**src/rtl/tt_um_ram_pkg.sv**
```systemverilog
// Shared constants and types for the tt_um_ram byte RAM macro.
package tt_um_ram_pkg;

   localparam int unsigned ADDR_W_DEFAULT = 6;
   localparam int unsigned DATA_W         = 8;

   // Bit positions within ui_in
   localparam int unsigned ADDR_LSB = 0;
   localparam int unsigned WE_BIT   = 6;
   localparam int unsigned RE_BIT   = 7;

   typedef logic [DATA_W-1:0] data_t;

endpackage

```
**src/rtl/tt_um_ram_array.sv**
```systemverilog
// Single-port synchronous byte storage with a write-first registered read port.
// Optional macro RAM_RESET_CLEAR_EN: reset also zeroes every stored word.
module ram_array
   import tt_um_ram_pkg::*;
#(
   parameter int unsigned ADDR_W = ADDR_W_DEFAULT
) (
   input  logic              clk,
   input  logic              rst,
   input  logic              en,
   input  logic              we,
   input  logic              re,
   input  logic [ADDR_W-1:0] addr,
   input  data_t             din,
   output data_t             dout
);

   localparam int unsigned Depth = 2 ** ADDR_W;

   data_t mem_q [Depth];
   data_t dout_q;
   data_t dout_d;

   // Read data selection: same-cycle write forwards the new byte
   always_comb begin
      dout_d = dout_q;
      if (en && re) begin
         dout_d = we ? din : mem_q[addr];
      end
   end

   // Read data register; reset wins over enable
   always_ff @(posedge clk) begin
      if (rst) begin
         dout_q <= '0;
      end else begin
         dout_q <= dout_d;
      end
   end

`ifdef RAM_RESET_CLEAR_EN
   // Storage with reset clearing every word
   always_ff @(posedge clk) begin
      if (rst) begin
         for (int i = 0; i < Depth; i++) begin
            mem_q[i] <= '0;
         end
      end else if (en && we) begin
         mem_q[addr] <= din;
      end
   end
`else
   // Reset-free storage; reset only blocks the write
   always_ff @(posedge clk) begin
      if (!rst && en && we) begin
         mem_q[addr] <= din;
      end
   end
`endif

   assign dout = dout_q;

endmodule

```
**src/rtl/tt_um_ram.sv**
```systemverilog
// TinyTapeout wrapper around ram_array: pin mapping and constant ties only.
// Optional macro RAM_RESET_CLEAR_EN (handled inside ram_array).
// Note: rst_n is active-high here (reset when rst_n=1), sampled on clk.
module tt_um_ram
   import tt_um_ram_pkg::*;
#(
   parameter int unsigned ADDR_W = ADDR_W_DEFAULT
) (
   input  logic              clk,
   input  logic              rst_n,
   input  logic              ena,
   input  logic [DATA_W-1:0] ui_in,
   input  logic [DATA_W-1:0] uio_in,
   output logic [DATA_W-1:0] uo_out,
   output logic [DATA_W-1:0] uio_out,
   output logic [DATA_W-1:0] uio_oe
);

   data_t dout;

   ram_array #(
      .ADDR_W (ADDR_W)
   ) u_ram_array (
      .clk  (clk),
      .rst  (rst_n),
      .en   (ena),
      .we   (ui_in[WE_BIT]),
      .re   (ui_in[RE_BIT]),
      .addr (ui_in[ADDR_LSB +: ADDR_W]),
      .din  (uio_in),
      .dout (dout)
   );

   assign uo_out  = dout;
   // Bidirectional pins are used purely as inputs
   assign uio_out = '0;
   assign uio_oe  = '0;

endmodule

```
**config.mk**
```make
export PLATFORM = ihp-sg13g2
export DESIGN_NAME = tt_um_ram
export DESIGN_NICKNAME = d
export VERILOG_FILES = /design/src/rtl/tt_um_ram_pkg.sv /design/src/rtl/tt_um_ram_array.sv /design/src/rtl/tt_um_ram.sv
export SDC_FILE = /design/constraint.sdc
export NUM_CORES = 1
export LEC_CHECK = 0
export BUFFER_PORTS_ARGS = -buffer_cell sg13g2_buf_2
export CORE_ASPECT_RATIO = 2
export CORE_MARGIN = 18
export CORE_UTILIZATION = 46
export CTS_CLUSTER_DIAMETER = 100
export CTS_CLUSTER_SIZE = 7
export DETAILED_ROUTE_END_ITERATION = 12
export PLACE_DENSITY_LB_ADDON = 0.15
export SETUP_SLACK_MARGIN = 0.15
export SYNTH_ARGS = -nofsm -noshare
export SYNTH_HDL_FRONTEND = slang
export SYNTH_SLANG_ARGS = --single-unit
```
**constraint.sdc**
```tcl
create_clock -name clk -period 1.4 [get_ports clk]
set_input_delay 0 -clock clk [delete_from_list [all_inputs] [get_ports clk]]
set_output_delay 0 -clock clk [all_outputs]
set_load 0.05 [all_outputs]
```
Word level (Yosys, flattened, before mapping)
Memory sizes are Yosys's and may differ from the RTL's. A register that Yosys moved wholly into a read port is not among the register bits.
Index checks and enable logic that the tools add are counted.
- bits in writable memories: 512
- bits in registers: 0
- output and inout bits: 24
- word-level logic and storage cells: 7
- memories kept: 1
- input bits: 19
- memory list (memory ; words ; bits a word ; rd ports ; clocked after Yosys merged registers in ; wr ports ; line ; text):
    u_ram_array.mem_q ; 64 ; 8 ; 1 ; 1 ; 1 ; tt_um_ram_array.sv:20 ; data_t mem_q [Depth];
- reductions and logical operators: 4
- multiplexer cells: 2
- operators with widths (operator ; number):
    1-bit logical AND ; 3
    1-bit 2-to-1 mux ; 2
    1-bit zero test ; 1

Logic depth before layout (Yosys ltp)
Gate-level depths: netlist of the first run.
- depth after elaboration: 5
- gate-level depth with buffers: 10

Cells and area by module
A second synthesis of the first run with hierarchy kept.
- cell total of the unflattened synthesis: 1890
- area, all modules: 46669.6 um^2
- by module, submodules not included (module ; area an instance (um^2) ; instances ; sequential area each (um^2) ; cells an instance):
    ram_array ; 46546.2 ; 1 ; 25474.2 ; 1873
    tt_um_ram ; 123.4 ; 1 ; 0.0 ; 17

Least setup slack after synthesis of the first run
Ideal clock, no wire load.
- path type: input -> register
- from: in ui_in[1]
- to: reg u_ram_array.dout_q[7] (netlist: u_ram_array.dout[7]), read port of u_ram_array.mem_q
- setup time: 0.131 ns
- arrival: 0.907 ns
- data required time: 1.269 ns
- stages: 8
- path slack: 0.361 ns
- buffers on the path: 3
- path through: buf_8 -> buf_8 -> buf_8 -> mux4_1 -> mux2_1 -> a221oi_1 -> and3_1 -> a221oi_1
- RTL lines (what ; line ; text):
    from (decl) ; tt_um_ram.sv:12 ; input logic [DATA_W-1:0] ui_in,
    to (decl) ; tt_um_ram_array.sv:21 ; data_t dout_q;

==> results of run 1 <==
[per-stage QoR]
step / setup TNS [ns] / setup slack (ns) / total power [W] / cells
finish: 0 / 0.0797 / 0.0385 / 2664
detailed placement: -0.658 / -0.139 / 0.0236 / 2555
global placement: -1.12 / -0.120 / 0.0235 / 2555
floorplan: 0 / 0.361 / 0.0229 / 2400
global route: 0 / 0.0444 / 0.0393 / 2664
CTS: 0 / 0.102 / 0.0385 / 2662
[final cells by class]
class | count | area (sq um) | share of cell area [%]
flip-flops and latches | 520 | 25500 | 45.1
multi-input cells | 1102 | 17500 | 31.0
tie cells | 536 | 3890 | 6.88
inverters | 4 | 30.8 | 0.0546
clock buffers | 98 | 4450 | 7.87
repair buffers | 404 | 5150 | 9.11
[metal layers]
| layer | vias to the layer above | share of wire, % |
|---|---|---|
| Metal5 | - | 0.014 |
| Metal4 | 4 | 3.8 |
| Metal3 | 419 | 39 |
| Metal1 | 8290 | - |
| Metal2 | 8107 | 58 |
[power by group through the flow]
stage               Combinational (W)  Clock, W  Sequential [W]
finish                        0.00216    0.0150          0.0213
global route                  0.00233    0.0156          0.0214
CTS                           0.00213    0.0150          0.0213
detailed placement            0.00210         0          0.0215
global placement              0.00208         0          0.0215
floorplan                     0.00147         0          0.0214
[cells in the final DEF, fill, tap and decap left out, types with 2 or more instances in the layout]
cell type      synthesis  routed
dfrbpq_1             520     514
buf_4                 67      41
nand2_2                6       6
nor2b_1                9       9
nand3b_1               5       5
a221oi_1              52      52
or2_1                  2       2
mux2_1               596     593
dlygate4sd3_1          0       7
nor3_2                 3       3
and4_1                 6       6
a21o_1                 3       3
nand2b_1              28      28
and2_1                16      16
buf_1                 87     166
dfrbpq_2               0       6
buf_8                 54      84
mux2_2                 0       3
nor4_1                 2       2
buf_2                 29      98
and3_1                12      12
nor2_1                30      30
nor2b_2                8       8
o21ai_1               62      62
tiehi                  1     520
nand3_1               14      14
nor3_1                 4       4
tielo                  1      16
inv_2                  2       2
buf_16                 1     106
nand2_1               46      46
nor2_2                42      42
a22oi_1               65      65
a21oi_1               32      30
a21oi_2                0       2
and2_2                 2       2
mux4_1                54      54
[repair_timing]
| item | CTS | global route |
|---|---|---|
| endpoints found under the setup margin | 4 | 7 |
| setup buffers | 2 | 2 |
| hold buffers | 7 | 0 |
| resized for setup | 2 | 9 |
| endpoints found under the hold margin | 14 | 0 |
| pin swaps | 10 | 19 |
[kinds of logic after synthesis]
family | share of synthesized area, %
AOI/OAI and AO/OA | 5.09
buffers and inverters | 6.96
DFF | 55.1
muxes | 27.9
other | 0.0314
and+or+nand+nor | 4.91
[worst paths after layout]
check / start / to / slack, ns / depth (start not counted)
hold / removal: uio_in[1] / u_ram_array.mem_q[61][1] / 0.06 / 2
hold reg to reg: u_ram_array.mem_q[63][5] / u_ram_array.mem_q[63][5] / 0.31 / 1
setup reg to reg: u_ram_array.mem_q[6][1] / u_ram_array.dout[1] / 0.08 / 5
setup / recovery: u_ram_array.mem_q[6][1] / u_ram_array.dout[1] / 0.08 / 5
[sequential cells by signal, summed over array words and instances, names as in the netlist]
register           flops
u_ram_array.dout       8
u_ram_array.mem_q    512
==> results.py, run 1 <==
metrics = {
    "sta": {
        "timing.final.crit_share_pct": 94.3,
        "fmax_mhz": 757,
        "min_period_ns": 1.32,
        "rsz0062_at_grt": "yes",
        "finClkSkew_ns": 0.00929,
        "setup_violations": 0,
        "hold_viol": 0,
        "maxSlewHeadroom_pct": 87.0,
        "drv_fanout": 1,
        "worstMarginPinSlew_ns": 0.326,
        "slew_violations": 0,
        "hold_ws_ns": 0.0572,
    },
    "route": {
        "drc": 0,
        "wl_metal2_um": 60000,
        "via_per_inst": 6.31,
        "dr_wl_metal3_um": 40300,
        "postRouteAntennaNets": 0,
        "drt_iter0_drc": 1114,
        "firstDrtPassIters": 4,
        "wl_metal4_um": 4000,
        "routed_wl_um": 104000,
        "wl_per_cell_um": 39.2,
        "dr_total_vias": 16800,
    },
    "grt": {
        "gr-total-overflow": 0,
        "grt.metal3_usage_pct": 14.8,
        "antenna_found_initial": 0,
        "grt_pass1_vias": 17700,
        "grt_use_metal2_pct": 29.4,
        "grt-busiest-layer": "Metal2",
        "grt_pass1_wl_um": 150000,
        "grt_max_degree": 17,
        "grt_util_metal4_pct": 0.669,
        "track_usage_pct": 10.8,
    },
    "setup_path": {
        "cp_slowest_cell": "a221oi_1",
        "worst-setup-path-type": "reg -> reg",
        "required_ns": 1.60,
        "critPathCaptureType": "register",
        "critPathTopFamily": "compound AO/OA/AOI/OAI gates",
        "path_cells": "o21ai_1 > a221oi_1 > a221oi_1 > and4_1 > a221oi_1",
        "path_max_fanout": 2,
        "start_kind": "register",
        "path_buf_inv": 0,
        "crit_top_cell": "a221oi_1",
        "slowest_delay_ns": 0.26,
        "crit_arrival_ns": 1.52,
    },
    "clock_network": {
        "cts-root-buf": "buf_16",
        "cts_max_level": 4,
        "cts_sinks": 520,
        "cts_tree": "built",
        "clkTransAtPathRegs_ns": 0.02,
        "cts_buffer_depth": 3,
        "clk_latency_ns": 0.34,
        "cts_inserted_buffers": 92,
    },
    "power_and_ir_drop": {
        "p_int_w": 0.0323,
        "p_sw_w": 0.00618,
        "ir_drop_mv": 12.3,
        "p_per_area_nw_per_um2": 681,
        "p_sw_share_pct": 16.1,
        "p_comb_share_pct": 5.6,
        "pwr-share-clk_pct": 38.9,
        "p_seq_share_pct": 55.5,
        "p_leak_nw": 3130,
    },
    "placed_design": {
        "dpl_cell_area_sq_um": 51900,
        "buffer_ports.inserted": 26,
        "place.gp.congestion": 0.492,
        "dp_hpwl_um": 79900,
    },
    "finish": {
        "post-route-util_pct": 56.6,
        "diodes": 0,
        "syn_to_final_growth_pct": 22.3,
        "nNetsFinal": 2679,
        "drive_above_1_share_pct": 15.2,
        "fillerInstances": 4980,
        "final_area_sq_um": 56500,
    },
    "status": {
        "violations": "fanout limit",
        "status": "finished, violations left",
    },
    "yosys": {
        "synth_cells": 1866,
        "ys_warn_count": 1,
        "ys.flop_type": "dfrbpq_1",
        "synthTopCellsByArea": "dfrbpq_1 55%, mux2_1 23%, mux4_1 4.5%",
        "synth_top_cells_by_count": "596 x mux2_1, 520 x dfrbpq_1, 87 x buf_1",
        "yosysTopAreaCell": "dfrbpq_1",
        "syn_area_sq_um": 46200,
        "syn_avg_cell_area_sq_um": 24.8,
        "yosysTopAreaCellShare_pct": 55.1,
        "synth_most_common_cell": "mux2_1",
        "ys_seq_area_share_pct": 55.1,
        "ys_types": 38,
        "ys_ff_latch": 520,
    },
    "floorplan": {
        "die_w_um": 260,
        "dieArea_sq_um": 126000,
        "coreArea_sq_um": 99800,
        "die_h_um": 484,
        "taps": 0,
        "io_pins": 43,
        "num_rows": 118,
        "start_util_pct": 46.3,
    },
    "flow_run": {
        "maxCapViolations": 0,
    },
    "min_path": {
        "hold_class": "in -> reg",
    },
}
(Power assumes the default switching activity.)
==> run 2, diff against run 1 <==
Settings changed: ABC_AREA from default to 1, PLACE_DENSITY_LB_ADDON 0.15 to default.
==> results.py, run 2 <==
metrics = {
    "clock_network": {
        "clk_latency_ns": 0.34,
        "cts_buffer_depth": 3,
        "cts_tree": "built",
        "cts_max_level": 4,
        "cts_inserted_buffers": 92,
        "clkTransAtPathRegs_ns": 0.02,
        "cts_sinks": 520,
        "cts-root-buf": "buf_16",
    },
    "finish": {
        "syn_to_final_growth_pct": 18.8,
        "layout_common_cells": "1049 x nand2_1, 547 x o21ai_1, 520 x dfrbpq_1, 520 x tiehi, 212 x buf_1",
        "post-route-util_pct": 55.1,
        "final_cells": 3936,
        "final_common_cell": "nand2_1",
        "regMostFlops": "u_ram_array.mem_q",
        "largest_reg_flops": 512,
        "nNetsFinal": 3951,
        "fillerInstances": 5961,
        "drive_above_1_share_pct": 17.3,
        "diodes": 0,
    },
    "setup_path": {
        "path_max_fanout": 8,
        "rr_startpoint": "u_ram_array.mem_q[32][1]",
        "start_kind": "input pin",
        "cp_slowest_cell": "buf_8",
        "path_cells": "buf_4 > nand2_2 > nor2b_2 > buf_8 > buf_4 > buf_16 > buf_4 > buf_1 > nand2_1 > nand2_1 > nor2_2 > a21oi_1 > nor2_1 > nor2b_2 > nand2_2 > nand2_2 > a21oi_2",
        "crit_arrival_ns": 1.43,
        "reg2reg_depth": 10,
        "r2r-end": "u_ram_array.dout[1]",
        "r2r_slack_ns": 0.20,
        "required_ns": 1.60,
        "slowest_delay_ns": 0.13,
        "worstSetupStartpoint": "ui_in[1]",
        "cp-endpoint": "u_ram_array.dout[4]",
        "critPathCaptureType": "register",
        "worst-setup-path-type": "in -> reg",
    },
    "sta": {
        "rsz0062_at_grt": "no",
        "worstMarginPinSlew_ns": 0.385,
        "hold_ws_ns": 0.0965,
        "slew_violations": 0,
        "finClkSkew_ns": 0.0136,
        "setup_violations": 0,
        "fmax_mhz": 816,
        "timing.final.crit_share_pct": 87.5,
        "hold_viol": 0,
        "min_period_ns": 1.23,
        "maxSlewHeadroom_pct": 84.6,
        "drv_fanout": 1,
    },
    "grt": {
        "antenna_found_initial": 1,
        "grt_pass1_vias": 22000,
        "grt_pass1_wl_um": 168000,
        "grt_max_degree": 17,
        "track_usage_pct": 11.2,
        "gr-total-overflow": 0,
    },
    "yosys": {
        "synth_top_cells_by_count": "1058 x nand2_1, 547 x o21ai_1, 520 x dfrbpq_1",
        "ys_types": 26,
        "yosysTopAreaCell": "dfrbpq_1",
        "synth_most_common_cell": "nand2_1",
        "synthTopCellsByArea": "dfrbpq_1 51%, nand2_1 15%, o21ai_1 10%",
        "synth_cells": 3047,
        "ys_warn_count": 1,
        "syn_area_sq_um": 49600,
        "ys_ff_latch": 520,
        "yosysTopAreaCellShare_pct": 51.3,
        "ys.flop_type": "dfrbpq_1",
        "ys_seq_area_share_pct": 51.3,
        "syn_avg_cell_area_sq_um": 16.3,
    },
    "route": {
        "routed_wl_um": 116000,
        "via_per_inst": 5.87,
        "firstDrtPassIters": 5,
        "postRouteAntennaNets": 0,
        "dr_total_vias": 23100,
        "drc": 0,
        "wl_per_cell_um": 29.5,
        "drt_iter0_drc": 1663,
        "wl_metal2_um": 64400,
        "dr_wl_metal3_um": 42200,
        "wl_metal4_um": 9420,
    },
    "floorplan": {
        "die_h_um": 501,
        "start_util_pct": 46.4,
        "io_pins": 43,
        "die_w_um": 268,
        "coreArea_sq_um": 107000,
        "num_rows": 122,
        "dieArea_sq_um": 134000,
        "taps": 0,
    },
    "min_path": {
        "hold_class": "in -> reg",
    },
    "power_and_ir_drop": {
        "ir_drop_mv": 19.2,
        "p_leak_nw": 3350,
        "p_per_area_nw_per_um2": 648,
    },
    "status": {
        "violations": "fanout limit",
        "status": "finished, violations left",
    },
    "placed_design": {
        "buffer_ports.inserted": 26,
        "dpl.cell_count": 3834,
        "place.gp.congestion": 0.504,
        "dp_hpwl_um": 91500,
    },
    "flow_run": {
        "maxCapViolations": 0,
    },
}
==> run 2: cell count changes in the layout (fill, tap and decap cells not counted), sizes merged, moves of 57 or more <==
cell and delta:
o21ai +485, nand3 +185, nor2 +69, mux2 -596, nand2 +1143, a22oi -57, buf +166
==> run 2: cell families after synthesis <==
group	share of synthesized area [%]
flip-flops	51.3
AND/OR/NAND/NOR	25.4
buffers and inverters	12.4
AO/OA/AOI/OAI	10.8
other	0.0292
==> run 2: what timing repair did <==
action                                  CTS  global route
hold buffers                              3             0
hold endpoints to repair                  6             0
endpoints found under the setup margin    7             6
setup buffers                             0             1
resized for setup                         4            20
pin swaps                                 2             6
==> run 2: metal layers <==
layer   vias up  part of all wire (%)  GRT usage, %
Metal1    11500                     -             -
Metal2    10800                    55          31.1
Metal3      869                    36          14.5
Metal4        3                   8.1          1.30
Metal5        -                 0.022             0
==> run 2: metrics by stage <==
| step | setup TNS [ns] | area (sq um) | total power [W] | worst slack (ns) |
|---|---|---|---|---|
| 6_report | 0 | 59000 | 0.0382 | 0.174 |
| 5_1_grt | 0 | 59000 | 0.0390 | 0.151 |
| 3_3_place_gp | -9.72 | 54400 | 0.0232 | -0.261 |
| 2_1_floorplan | 0 | 53500 | 0.0226 | 0.367 |
| 4_1_cts | 0 | 58900 | 0.0382 | 0.126 |
| 3_5_place_dp | -12.94 | 54400 | 0.0232 | -0.380 |
==> run 2: worst max-delay path, delay by kind of cell <==
| family | cells | cell delay, ns |
|---|---|---|
| AOI/OAI and AO/OA | 2 | 0.14 |
| buffers and inverters | 6 | 0.65 |
| and+or+nand+nor | 9 | 0.61 |
==> run 2: worst min path at each step <==
stage	start	endpoint	slack, ns	cells past startpoint
after floorplan	rst_n	u_ram_array.dout[0]	0.13	2
after global placement	uio_in[6]	u_ram_array.mem_q[5][6]	0.23	3
after detailed placement	uio_in[6]	u_ram_array.mem_q[5][6]	0.23	3
after CTS	ui_in[4]	u_ram_array.mem_q[14][6]	0.04	4
after global routing	ui_in[4]	u_ram_array.mem_q[14][6]	0.04	4
final	ui_in[5]	u_ram_array.mem_q[14][6]	0.1	4
==> run 2: final cells by class <==
cell class                      instances  area, sq um  area share (%)
Clock buffer                           98         4450            7.54
Inverter                               57          357           0.606
Multi-Input combinational cell       2159        18000            30.6
Sequential cell                       520        25500            43.2
Tie cell                              536         3890            6.60
Timing Repair Buffer                  566         6760            11.5
==> run 2: report_power, final <==
| part | switching [W] | internal [W] |
|---|---|---|
| registers | 0.000263 | 0.0211 |
| clock network | 0.00488 | 0.0101 |
| logic | 0.00118 | 0.000622 |
| total | 0.00633 | 0.0318 |
==> run 3, diff against run 2 <==
Settings changed: ABC_AREA 1 to default, SYNTH_HIERARCHICAL from default to 1.
==> results.py, run 3 <==
metrics = {
    "finish": {
        "nNetsFinal": 2694,
        "post-route-util_pct": 56.0,
        "final_common_cell": "mux2_1",
        "syn_to_final_growth_pct": 20.3,
        "drive_above_1_share_pct": 14.1,
        "multi_input_area_sq_um": 17500,
        "final_cells": 2679,
        "regMostFlops": "u_ram_array/mem_q",
        "diodes": 0,
        "fillerInstances": 5070,
        "layout_common_cells": "579 x mux2_1, 520 x dfrbpq_1, 520 x tiehi",
        "largest_reg_flops": 512,
        "regArea_sq_um": 25500,
    },
    "sta": {
        "fmax_mhz": 802,
        "slew_violations": 0,
        "hold_viol": 0,
        "rsz0062_at_grt": "yes",
        "timing.final.crit_share_pct": 89.0,
        "finClkSkew_ns": 0.00797,
        "drv_fanout": 1,
        "worstMarginPinSlew_ns": 0.315,
        "maxSlewHeadroom_pct": 87.4,
        "setup_violations": 0,
        "min_period_ns": 1.25,
    },
    "status": {
        "status": "finished, violations left",
        "violations": "fanout limit",
    },
    "route": {
        "drt_iter0_drc": 1374,
        "drc": 0,
        "wl_metal2_um": 60200,
        "wl_per_cell_um": 38.5,
        "dr_total_vias": 17100,
        "routed.top_layer": "Metal5",
        "wl_metal4_um": 5970,
        "postRouteAntennaNets": 0,
        "routed_wl_um": 103000,
        "dr_wl_metal3_um": 36800,
        "firstDrtPassIters": 5,
        "via_per_inst": 6.38,
    },
    "setup_path": {
        "required_ns": 1.59,
        "cp_slowest_cell": "nor2b_1",
        "critPathTopFamily": "compound AO/OA/AOI/OAI gates",
        "path_buf_inv": 4,
        "critPathCaptureType": "register",
        "path_cells": "buf_2 > buf_8 > buf_8 > nor2b_1 > buf_8 > a22oi_1 > o21ai_1 > o21ai_1 > and4_1 > a221oi_1",
        "crit_arrival_ns": 1.43,
        "crit_top_cell": "buf_8",
        "path_max_fanout": 8,
        "worst-setup-path-type": "in -> reg",
        "slowest_delay_ns": 0.25,
        "start_kind": "input pin",
    },
    "grt": {
        "gr-total-overflow": 0,
        "antenna_found_initial": 0,
        "track_usage_pct": 10.6,
        "grt_pass1_vias": 17600,
        "grt_pass1_wl_um": 148000,
        "grt_max_degree": 17,
    },
    "flow_run": {
        "maxCapViolations": 0,
    },
    "floorplan": {
        "start_util_pct": 46.6,
        "die_w_um": 261,
        "die_h_um": 486,
        "dieArea_sq_um": 127000,
        "taps": 0,
        "io_pins": 43,
        "num_rows": 118,
        "coreArea_sq_um": 100000,
    },
    "clock_network": {
        "cts_buffer_depth": 3,
        "cts-root-buf": "buf_16",
        "cts_sinks": 520,
        "cts_inserted_buffers": 92,
        "cts_tree": "built",
        "cts_max_level": 4,
        "clkTransAtPathRegs_ns": 0.02,
        "clk_latency_ns": 0.33,
    },
    "yosys": {
        "yosysTopAreaCellShare_pct": 54.6,
        "synth_most_common_cell": "mux2_1",
        "ys_warn_count": 4,
        "synth_cells": 1890,
        "syn_area_sq_um": 46700,
        "yosysTopAreaCell": "dfrbpq_1",
        "ys.flop_type": "dfrbpq_1",
        "ys_ff_latch": 520,
        "ys_types": 37,
        "syn_avg_cell_area_sq_um": 24.7,
        "ys_seq_area_share_pct": 54.6,
        "synth_top_cells_by_count": "580 x mux2_1, 520 x dfrbpq_1, 80 x buf_1",
        "synthTopCellsByArea": "dfrbpq_1 55%, mux2_1 23%, mux4_1 4.3%",
    },
    "placed_design": {
        "place.gp.congestion": 0.513,
        "dp_hpwl_um": 79600,
        "buffer_ports.inserted": 26,
        "dpl.cell_count": 2568,
    },
    "min_path": {
        "hold_class": "in -> reg",
    },
    "power_and_ir_drop": {
        "ir_drop_mv": 23.3,
        "p_leak_nw": 3160,
        "p_per_area_nw_per_um2": 684,
    },
}
run 3: cell types whose count changed in the layout (fill, tap and decap cells not counted), sizes merged, moves of 17 or more:
cell    before  now
nand2     1195   67
mux2         0  580
o21ai      547   71
nand3      199   19
buf        661  483
nor2       141   58
inv         57    2
mux4         0   53
nand2b       0   51
a22oi        8   58
a221oi       0   48
and2         0   17
run 3: cells by family (layout without fill, tap and decap cells):
group                  after synthesis  in the layout  synth area share (%)
AO/OA/AOI/OAI                      224            224                  5.17
buffers and inverters              242            497                  7.98
flip-flops                         520            520                  54.6
multiplexers                       633            633                  26.9
other                                2            536                0.0311
AND/OR/NAND/NOR                    269            269                  5.36
run 3: worst register-to-register path: stages, from the launching register on:
cell	delay, ns
dfrbpq_1	0.18
mux2_1	0.18
a221oi_1	0.17
buf_2	0.13
o21ai_1	0.08
a221oi_1	0.20
a221oi_1	0.13
run 3: stage by stage:
stage | power, W | hold slack [ns] | setup TNS [ns] | setup WS [ns] | instance area [sq um]
6_report | 0.0384 | 0.103 | 0 | 0.154 | 56100
5_1_grt | 0.0392 | 0.0380 | 0 | 0.129 | 56100
4_1_cts | 0.0384 | 0.00155 | 0 | 0.172 | 56100
3_5_place_dp | 0.0235 | 0.183 | -2.11 | -0.197 | 51500
3_3_place_gp | 0.0235 | 0.178 | -2.27 | -0.173 | 51500
2_1_floorplan | 0.0229 | 0.124 | 0 | 0.409 | 50500
run 3: area by class of cell:
class	count	share of cell area, %
clock buffers	98	7.92
inverters	2	0.0291
multi-input cells	1126	31.1
flip-flops and latches	520	45.4
tie cells	536	6.93
repair buffers	397	8.59
run 3: repair_timing:
item | 4_1_cts | 5_1_grt
endpoints found under the setup margin | 0 | 6
setup buffers | 0 | 1
hold endpoints to repair | 31 | 0
hold buffers | 12 | 0
resized for setup | 0 | 4
run 3: metal layers:
metal / up-vias / global-route usage, %
Metal5: - / 0
Metal4: 10 / 0.858
Metal3: 604 / 13.4
Metal2: 8125 / 30.0
Metal1: 8340 / -
run 3: where the power goes:
part / switching [W] / internal, W / total, W
sequential: 0.000244 / 0.0211 / 0.0213
combinational: 0.00112 / 0.00101 / 0.00213
clock: 0.00478 / 0.0101 / 0.0149
run 3: final timing paths:
| check | startpoint | end | slack, ns | cells past startpoint |
|---|---|---|---|---|
| setup reg to reg | u_ram_array/mem_q[24][2] | u_ram_array/dout[2] | 0.20 | 6 |
| setup / recovery | ui_in[0] | u_ram_array/dout[2] | 0.15 | 10 |
| hold / removal | ena | u_ram_array/dout[7] | 0.10 | 4 |
| hold reg to reg | u_ram_array/mem_q[59][7] | u_ram_array/mem_q[59][7] | 0.31 | 1 |
